### config.mk
export PLATFORM = asap7
export DESIGN_NAME = axis_pkt_fifo
export DESIGN_NICKNAME = d
export VERILOG_FILES = /design/src/rtl/axis_pkt_fifo.sv
export SDC_FILE = /design/constraint.sdc
export NUM_CORES = 2
export LEC_CHECK = 0
export BUFFER_PORTS_ARGS = -buffer_cell BUFx2_ASAP7_75t_R
export CORE_AREA = 1.2 1.2 71 71.2
export CORNER = BC
export DETAILED_ROUTE_END_ITERATION = 6
export DIE_AREA = 0 0 72.2 72.4
export HOLD_SLACK_MARGIN = 8.0
export PLACE_DENSITY_LB_ADDON = 0.2
export SLEW_MARGIN = 20
export SYNTH_ARGS = -nofsm -noshare
export SYNTH_HDL_FRONTEND = slang
export SYNTH_SLANG_ARGS = --single-unit
### constraint.sdc
# times in ps, capacitances in fF
create_clock -name clk -period 460 [get_ports clk]
set_input_delay 92 -clock clk [delete_from_list [all_inputs] [get_ports clk]]
set_output_delay 92 -clock clk [all_outputs]
set_load 0.5 [all_outputs]
### src/rtl/axis_pkt_fifo.sv
// AXI-Stream packet FIFO with frame commit/rollback (FRAME_MODE=1) or cut-through
// (FRAME_MODE=0), a first-word-fall-through output register and occupancy status.
module axis_pkt_fifo #(
  parameter int DATA_WIDTH          = 8,
  parameter int FIFO_DEPTH          = 256,
  parameter int FRAME_MODE          = 1,
  parameter int ALMOST_FULL_MARGIN  = 16,
  parameter int ALMOST_EMPTY_MARGIN = 16,
  localparam int ADDR_WIDTH         = $clog2(FIFO_DEPTH)
) (
  input  logic                  clk,
  input  logic                  reset_n,
  input  logic [DATA_WIDTH-1:0] s_axis_tdata,
  input  logic                  s_axis_tvalid,
  output logic                  s_axis_tready,
  input  logic                  s_axis_tlast,
  input  logic                  s_axis_tuser,
  output logic [DATA_WIDTH-1:0] m_axis_tdata,
  output logic                  m_axis_tvalid,
  input  logic                  m_axis_tready,
  output logic                  m_axis_tlast,
  output logic [ADDR_WIDTH:0]   fill_count,
  output logic                  almost_full,
  output logic                  almost_empty,
  output logic                  frame_drop
);
  localparam int PW = ADDR_WIDTH + 1;
  localparam logic [ADDR_WIDTH:0] DEPTH_W = PW'(FIFO_DEPTH);
  localparam logic [ADDR_WIDTH:0] PTR_ONE = PW'(1);
  localparam bit FRAME = (FRAME_MODE != 0);

  // Handshakes: a beat transfers on a rising clk edge when tvalid && tready are both
  // high; tvalid never depends on tready, and data/last are held while tvalid && !tready.

  typedef enum logic [1:0] {IDLE, WRITE, DROP} state_t;
  state_t state;

  logic [DATA_WIDTH:0] mem [FIFO_DEPTH];
  logic [ADDR_WIDTH:0] wr_ptr, wr_commit, rd_ptr, rd_fetch, frame_cnt;
  logic [ADDR_WIDTH:0] free_cnt, committed_cnt;
  logic                ready_en, full, wr_accept, wr_en, commit;
  logic                s1_valid, out_valid;
  logic [DATA_WIDTH:0] s1_data, out_data;
  logic                pop, pop_last, s2_load, fetch;

  assign fill_count    = wr_ptr - rd_ptr;
  assign full          = (fill_count == DEPTH_W);
  assign s_axis_tready = ready_en && (FRAME || !full);
  assign wr_accept     = s_axis_tvalid && s_axis_tready;
  assign wr_en         = wr_accept && !full && !(FRAME && state == DROP);
  assign commit        = FRAME && wr_en && s_axis_tlast && !s_axis_tuser;

  assign m_axis_tvalid = out_valid;
  assign m_axis_tdata  = out_data[DATA_WIDTH-1:0];
  assign m_axis_tlast  = out_data[DATA_WIDTH];
  assign pop           = out_valid && m_axis_tready;
  assign pop_last      = FRAME && pop && out_data[DATA_WIDTH];
  assign s2_load       = s1_valid && (!out_valid || pop);
  // Only committed entries are fetched, so frame mode never exposes a partial frame.
  assign fetch         = (rd_fetch != wr_commit) && (!s1_valid || s2_load) &&
                         (!FRAME || frame_cnt != '0);

  assign free_cnt      = DEPTH_W - fill_count;
  assign committed_cnt = wr_commit - rd_ptr;
  assign almost_full   = int'(free_cnt) <= ALMOST_FULL_MARGIN;
  assign almost_empty  = int'(committed_cnt) <= ALMOST_EMPTY_MARGIN;

  always_ff @(posedge clk) begin
    if (wr_en) mem[wr_ptr[ADDR_WIDTH-1:0]] <= {s_axis_tlast, s_axis_tdata};
  end

  // Write side: speculative wr_ptr, wr_commit moves only on a good tlast.
  always_ff @(posedge clk or negedge reset_n) begin
    if (!reset_n) begin
      state      <= IDLE;
      wr_ptr     <= '0;
      wr_commit  <= '0;
      ready_en   <= 1'b0;
      frame_drop <= 1'b0;
    end else begin
      ready_en   <= 1'b1;
      frame_drop <= 1'b0;
      if (!FRAME) begin
        if (wr_accept) begin
          wr_ptr    <= wr_ptr + PTR_ONE;
          wr_commit <= wr_ptr + PTR_ONE;
        end
      end else if (wr_accept) begin
        case (state)
          DROP: begin
            if (s_axis_tlast) begin
              frame_drop <= 1'b1;
              state      <= IDLE;
            end
          end
          default: begin
            if (full) begin
              // Overflow: discard the frame so far and swallow the rest of it.
              wr_ptr     <= wr_commit;
              frame_drop <= s_axis_tlast;
              state      <= s_axis_tlast ? IDLE : DROP;
            end else if (s_axis_tlast && s_axis_tuser) begin
              wr_ptr     <= wr_commit;
              frame_drop <= 1'b1;
              state      <= IDLE;
            end else if (s_axis_tlast) begin
              wr_ptr    <= wr_ptr + PTR_ONE;
              wr_commit <= wr_ptr + PTR_ONE;
              state     <= IDLE;
            end else begin
              wr_ptr <= wr_ptr + PTR_ONE;
              state  <= WRITE;
            end
          end
        endcase
      end
    end
  end

  // Read side: RAM read stage (s1) feeding the FWFT output register.
  always_ff @(posedge clk or negedge reset_n) begin
    if (!reset_n) begin
      rd_ptr    <= '0;
      rd_fetch  <= '0;
      s1_valid  <= 1'b0;
      s1_data   <= '0;
      out_valid <= 1'b0;
      out_data  <= '0;
      frame_cnt <= '0;
    end else begin
      if (fetch) begin
        s1_data  <= mem[rd_fetch[ADDR_WIDTH-1:0]];
        rd_fetch <= rd_fetch + PTR_ONE;
      end
      if (fetch) s1_valid <= 1'b1;
      else if (s2_load) s1_valid <= 1'b0;
      if (s2_load) begin
        out_data  <= s1_data;
        out_valid <= 1'b1;
      end else if (pop) begin
        out_valid <= 1'b0;
      end
      if (pop) rd_ptr <= rd_ptr + PTR_ONE;
      if (commit && !pop_last) frame_cnt <= frame_cnt + PTR_ONE;
      else if (!commit && pop_last) frame_cnt <= frame_cnt - PTR_ONE;
    end
  end
endmodule

After elaboration in Yosys (flattened, before gate mapping)
Memories as Yosys holds them, arrays and structs flattened. A register that Yosys moved wholly into a read port is not among the register bits.
Cells that the tools add are included.
{ "totals": {"reg_bits": 60, "latch_bits": 0, "ram_bits": 2304, "rom_bits": 0, "input_bits": 14, "wordCells": 80, "memories": 1} }
{ "classes": {"n_addsub": 8, "mul": 0, "div": 0, "order_cmp": 2, "eq_ne": 4, "n_shift": 0, "muxes": 21, "n_bitwise": 3, "n_reduce_logical": 30} }
{ "mem_list": {"columns": ["memory", "words", "word_bits", "read_ports", "rd_ports_with_merged_regs", "wr", "line_no", "source"], "rows": [
  ["mem", 256, 9, 1, 1, 1, "38", "logic [DATA_WIDTH:0] mem [FIFO_DEPTH];"]
]} }
{ "op_table": {"columns": ["operator", "n"], "rows": [
  ["$add 9x1->9 const B", 4],
  ["$mux 9", 4],
  ["$le 9x5->1 const B", 2],
  ["$sub 9x9->9", 2],
  ["$logic_and 1x1->1", 13],
  ["$mux 1", 13],
  ["$eq 9x9->1 const B", 1],
  ["$ne 9x9->1", 1],
  ["$reduce_bool 9->1", 1],
  ["$sub 9x1->9 const B", 1],
  ["$sub 9x9->9 const A", 1],
  ["$logic_not 1->1", 8],
  ["$mux 2", 4],
  ["$reduce_bool 2->1", 3],
  ["$reduce_and 5->1", 1],
  ["$reduce_and 2->1", 2],
  ["$not 1->1", 3],
  ["$eq 2x2->1 const B", 1],
  ["$logic_or 1x1->1", 2],
  ["$ne 2x2->1 const B", 1]
]} }

Logic depth before layout (Yosys ltp)
{ "logic_depth": {"depth_word": 11, "ltp_mapped": 20} }

Least setup slack after synthesis
Ideal clock, no wire load.
{ "synth_timing": {"kind": "register to register", "startpoint": "register rd_ptr[0]", "endpoint": "register frame_cnt[7]", "arrival_time_ps": 467.6, "path_slack_ps": -22.3, "stages_incl_launch_ff": 21, "path_buffers": 2, "synth_period_minus_slack_ps": 482.3, "path_cell_list": "DFFASRHQNx1 INVx1 AND2x2 FAx1 OR2x2 AO221x1 AND3x1 NOR2x1 XOR2x2 INVx1 OR5x2 BUFx6f BUFx6f NAND2x2 FAx1 INVx1 FAx1 AND5x1 INVx1 OA33x2 XOR2x2"} }
{ "synth_via": {"elab_chain_cells": 10, "elab_cells_between_ends": 12, "cone_classes": "add/sub: 1; eq/ne: 1; mux: 1; reduce/logical: 9"} }
{ "synth_rtl": {"columns": ["item", "line_no", "source"], "rows": [
  ["start: declaration", "39", "logic [ADDR_WIDTH:0] wr_ptr, wr_commit, rd_ptr, rd_fetch, frame_cnt;"],
  ["start signal: assignment", "143", "if (pop) rd_ptr <= rd_ptr + PTR_ONE;"],
  ["$sub 9x9->9 (*)", "46", "assign fill_count = wr_ptr - rd_ptr;"],
  ["net fill_count[6]", "22", "output logic [ADDR_WIDTH:0] fill_count,"],
  ["$eq 9x9->1 (*)", "47", "assign full = (fill_count == DEPTH_W);"],
  ["$logic_not 1->1 (*)", "50", "assign wr_en = wr_accept && !full && !(FRAME && state == DROP);"],
  ["$logic_and 1x1->1 (*) (2 in a row)", "50", null],
  ["$logic_and 1x1->1 (*) (2 in a row)", "51", "assign commit = FRAME && wr_en && s_axis_tlast && !s_axis_tuser;"],
  ["$logic_not 1->1", "145", "else if (!commit && pop_last) frame_cnt <= frame_cnt - PTR_ONE;"],
  ["$logic_and 1x1->1", "145", null],
  ["$reduce_bool 2->1 (no line)", null, null],
  ["end signal: assignment", "144", "if (commit && !pop_last) frame_cnt <= frame_cnt + PTR_ONE;"],
  ["end signal: assignment", "145", null],
  ["end: declaration", "39", null]
]} }
The timed path passes the listed nets; every way through them passes the cells marked *.
A chain may end at the register's enable or synchronous reset.

Worst setup path after layout
{ "layout_timing": {"startpoint": "register rd_ptr[0]", "endpoint": "output almost_full"} }
{ "layout_via": {"elab_chain_cells": 3} }
{ "layout_rtl": {"columns": ["item", "line_no", "source"], "rows": [
  ["$sub 9x9->9", "46", null],
  ["$sub 9x9->9", "63", "assign free_cnt = DEPTH_W - fill_count;"],
  ["$le 9x5->1", "65", "assign almost_full = int'(free_cnt) <= ALMOST_FULL_MARGIN;"],
  ["end: declaration", "23", "output logic almost_full,"]
]} }
No other way between the ends.

==> qor.csv <==
metric,value,unit
Routed WL per cell,3.34,µm
drt drc,0,
IO Pins,37,
Overflow after GRT,0,
Pins Over Slew Limit,0,
"IR drop worst, VDD",6.87,mV
placed wire-length estimate,29.3,mm
Pleak,1.16,µW
count of state elements after synthesis,2373,
GRT Total Usage,0.101,
"antenna viol nets, final",0,
Die Height,72.4,µm
first-pass GRT wire length,64.9,mm
ys flop type,DFFHQNx1,
core area,4860,µm²
Synth top area share,0.396,
Setup CP Type,flop to primary output,
final period utilization,0.993,
slowest CP cell,DFFASRHQNx1,
clk buf depth,4,
vias in the first global route,97500,
FMAX,2190,MHz
DIE AREA,5230,µm²
clock tree root buffer cell,BUFx16f,
WP data required,368,ps
GPL Wtd Cong,0.573,
Worst Skew,12.1,ps
Area Overhead vs Synth,2.14,%
CTS Sinks,2373,
Hold Path Class,primary input to flop,
DRT Wirelength,46.4,mm
worst hold slack,30.9,ps
cell taking the most area after synthesis,DFFHQNx1,
placed instance area,1660,µm²
crit path time final,457,ps
num rows,258,
Crit path largest cell delay,48,ps
ANT cells,0,
largest net degree at the start of global routing,79,
Syn Std Cell Area,1700,µm²
actual slew at the worst max-slew pin,230,ps
yosys warns,1,
final hold viol count,0,
WP data arrival,365,ps
initial core utilization,0.350,
Syn Inst Count,13600,
Die W,72.2,µm
"most used cell, CP",INVx2,
NumNets Final,13100,
Slew headroom,0.283,
CP Capture Type,primary output,
RSZ-0062 raised after global routing,true,
fill count,23300,
clk slew on worst S/H paths,19,ps
Place WS,21.7,ps
Initial DRT Pass Iterations,6,
"Seq/Total Area, Yosys",0.411,
Num CTS Buffers,134,
vias per cell,8.43,
"delay-heaviest family, CP",simple AND/OR/NAND/NOR gates,
CTS H-tree lvls,4,
PwrDens,17800,nW/µm²
asr flop ratio synth,0.0291,
average size of a mapped cell,0.125,µm²
share of cells above drive strength 1,0.209,
CP bufs+invs,3,
status,"complete, no violations",
final instance area,1730,µm²
CP Launch Type,flop,
CTS tree,done,
Synth cell types,50,
max cap viols,0,
clock network latency to the later pin of the worst-skew pair,102,ps
"top cells by area, synth","DFFHQNx1 (40%), AO21x1 (11%), NOR2x1 (8.7%), OA211x2 (8.0%), NAND2x1 (7.1%)",
slack of the critical path,3.28,ps
IO buf count,36,
CP max FO,3,
worst-path cell chain,INVx2 -> AND2x4 -> FAx1 -> AND2x2 -> AO221x1 -> AND4x1 -> AOI211x1 -> XNOR2x2 -> INVx2 -> AND5x1 -> AO21x1 -> BUFx3,
Final setup viols,0,
DR vias,117000,
Iter 0 DRT Violations,2867,
Tot Pwr,30900,µW
[routing by layer]
metal  wire length [µm]  up-vias  global-route usage
M1                    -    44200                   -
M2                20200    67600               0.258
M3                22200     5072               0.204
M4                 3370      370              0.0180
M5                  657        2              0.0110
M6                    0        2                   0
M7                    6        -                   0
[layout by cell type (no fill, tap or decap), drive strengths merged, types with 3 or more instances in the layout]
master	instances
OA33	51
AND5	170
AO21	2213
MAJ	4
AOI21	253
AND3	492
DFFHQN	2304
OR2	18
XOR2	10
OR3	611
XNOR2	41
OR5	29
AO33	7
OA211	1159
AND2	94
FA	5
DFFASRHQN	69
NAND2	1389
OAI21	17
TIEHI	70
CKINVDC	3
AND4	33
AO22	5
BUF	863
INV	1236
OR4	12
NOR2	1685
OA21	274
[cell families after synthesis]
| group | synth area share |
|---|---|
| DFF | 0.411 |
| other | 0.0000258 |
| and+or+nand+nor | 0.238 |
| xor gates and xnor gates | 0.00483 |
| buffers and inverters | 0.108 |
| AOI/OAI and AO/OA | 0.237 |
| adders and majority gates | 0.000911 |
[path summary, 6_finish.rpt]
check                                startpoint     endpoint  slack [ps]  cells past startpoint
worst max-delay path                  rd_ptr[0]  almost_full           3                     12
worst min-delay path            s_axis_tdata[1]  mem[238][1]          31                      2
worst max register to register        rd_ptr[0]   mem[11][8]           6                     15
worst min register to register         state[0]     state[0]          41                      1
max in group asynchronous               reset_n    rd_ptr[8]         353                      4
min in group asynchronous               reset_n    rd_ptr[0]          32                      3
[stage by stage]
step	utilization	setup TNS, ps	cells
after global routing	0.357	-38.6	13900
after floorplan	-	-1.52	13700
after CTS	0.357	-56.9	13900
after detailed placement	0.342	0	13700
after global placement	0.342	0	13700
final	0.357	0	13900
[cell usage after synthesis, types with 114 or more instances]
library cell and instances:
AOI21x1 253, INVx1 1205, OR3x1 611, BUFx6f 324, AO21x2 170, BUFx2 947
NOR2x1 1685, BUFx3 114, OA211x2 1159, DFFHQNx1 2304, OA21x2 274, AND5x1 168
AND3x1 492, NAND2x1 1387, AO21x1 2043
[registers in the layout (all words and copies together), names as in the netlist]
signal / flops
wr_ptr: 9
rd_ptr: 9
frame_cnt: 9
s_axis_tready: 1
state: 2
rd_fetch: 9
out_data: 9
m_axis_tvalid: 1
s1_valid: 1
mem: 2304
frame_drop: 1
wr_commit: 9
s1_data: 9
[power by group]
group	switching (µW)	internal [µW]
Sequential	823	9700
Clock	2990	4490
Combinational	6840	6080
Total	10600	20300
[worst reg2reg max path: stages, from the launching register on]
cell and delay (ps):
DFFASRHQNx1 47, INVx2 11, AND2x4 17, FAx1 23
BUFx3 20, XNOR2x2 20, XNOR2x2 25, OR3x1 25
OR3x1 22, OR5x2 46, BUFx6f 21, BUFx6f 39
AND5x1 74, BUFx6f 26, NOR2x1 13, AO21x1 12
[what timing repair did]
| item | CTS | global route |
|---|---|---|
| pin swaps | 9 | 2 |
| hold endpoints to repair | 29 | 0 |
| hold buffers | 13 | 0 |
| setup buffers | 4 | 2 |
| endpoints found under the setup margin | 2 | 2 |
| gates resized for setup | 3 | 0 |
[area by class of cell]
class | instances | area [µm²] | area share
multi-input cells | 8587 | 816 | 0.471
clock inverters | 29 | 3.18 | 0.00183
well taps | 776 | 22.6 | 0.0131
tie cells | 70 | 3.06 | 0.00177
repair buffers | 657 | 68.1 | 0.0393
flip-flops and latches | 2373 | 698 | 0.403
clock buffers | 206 | 69.4 | 0.0400
inverters | 1210 | 53.2 | 0.0307
No activity file was read; power rests on OpenSTA's default activity.
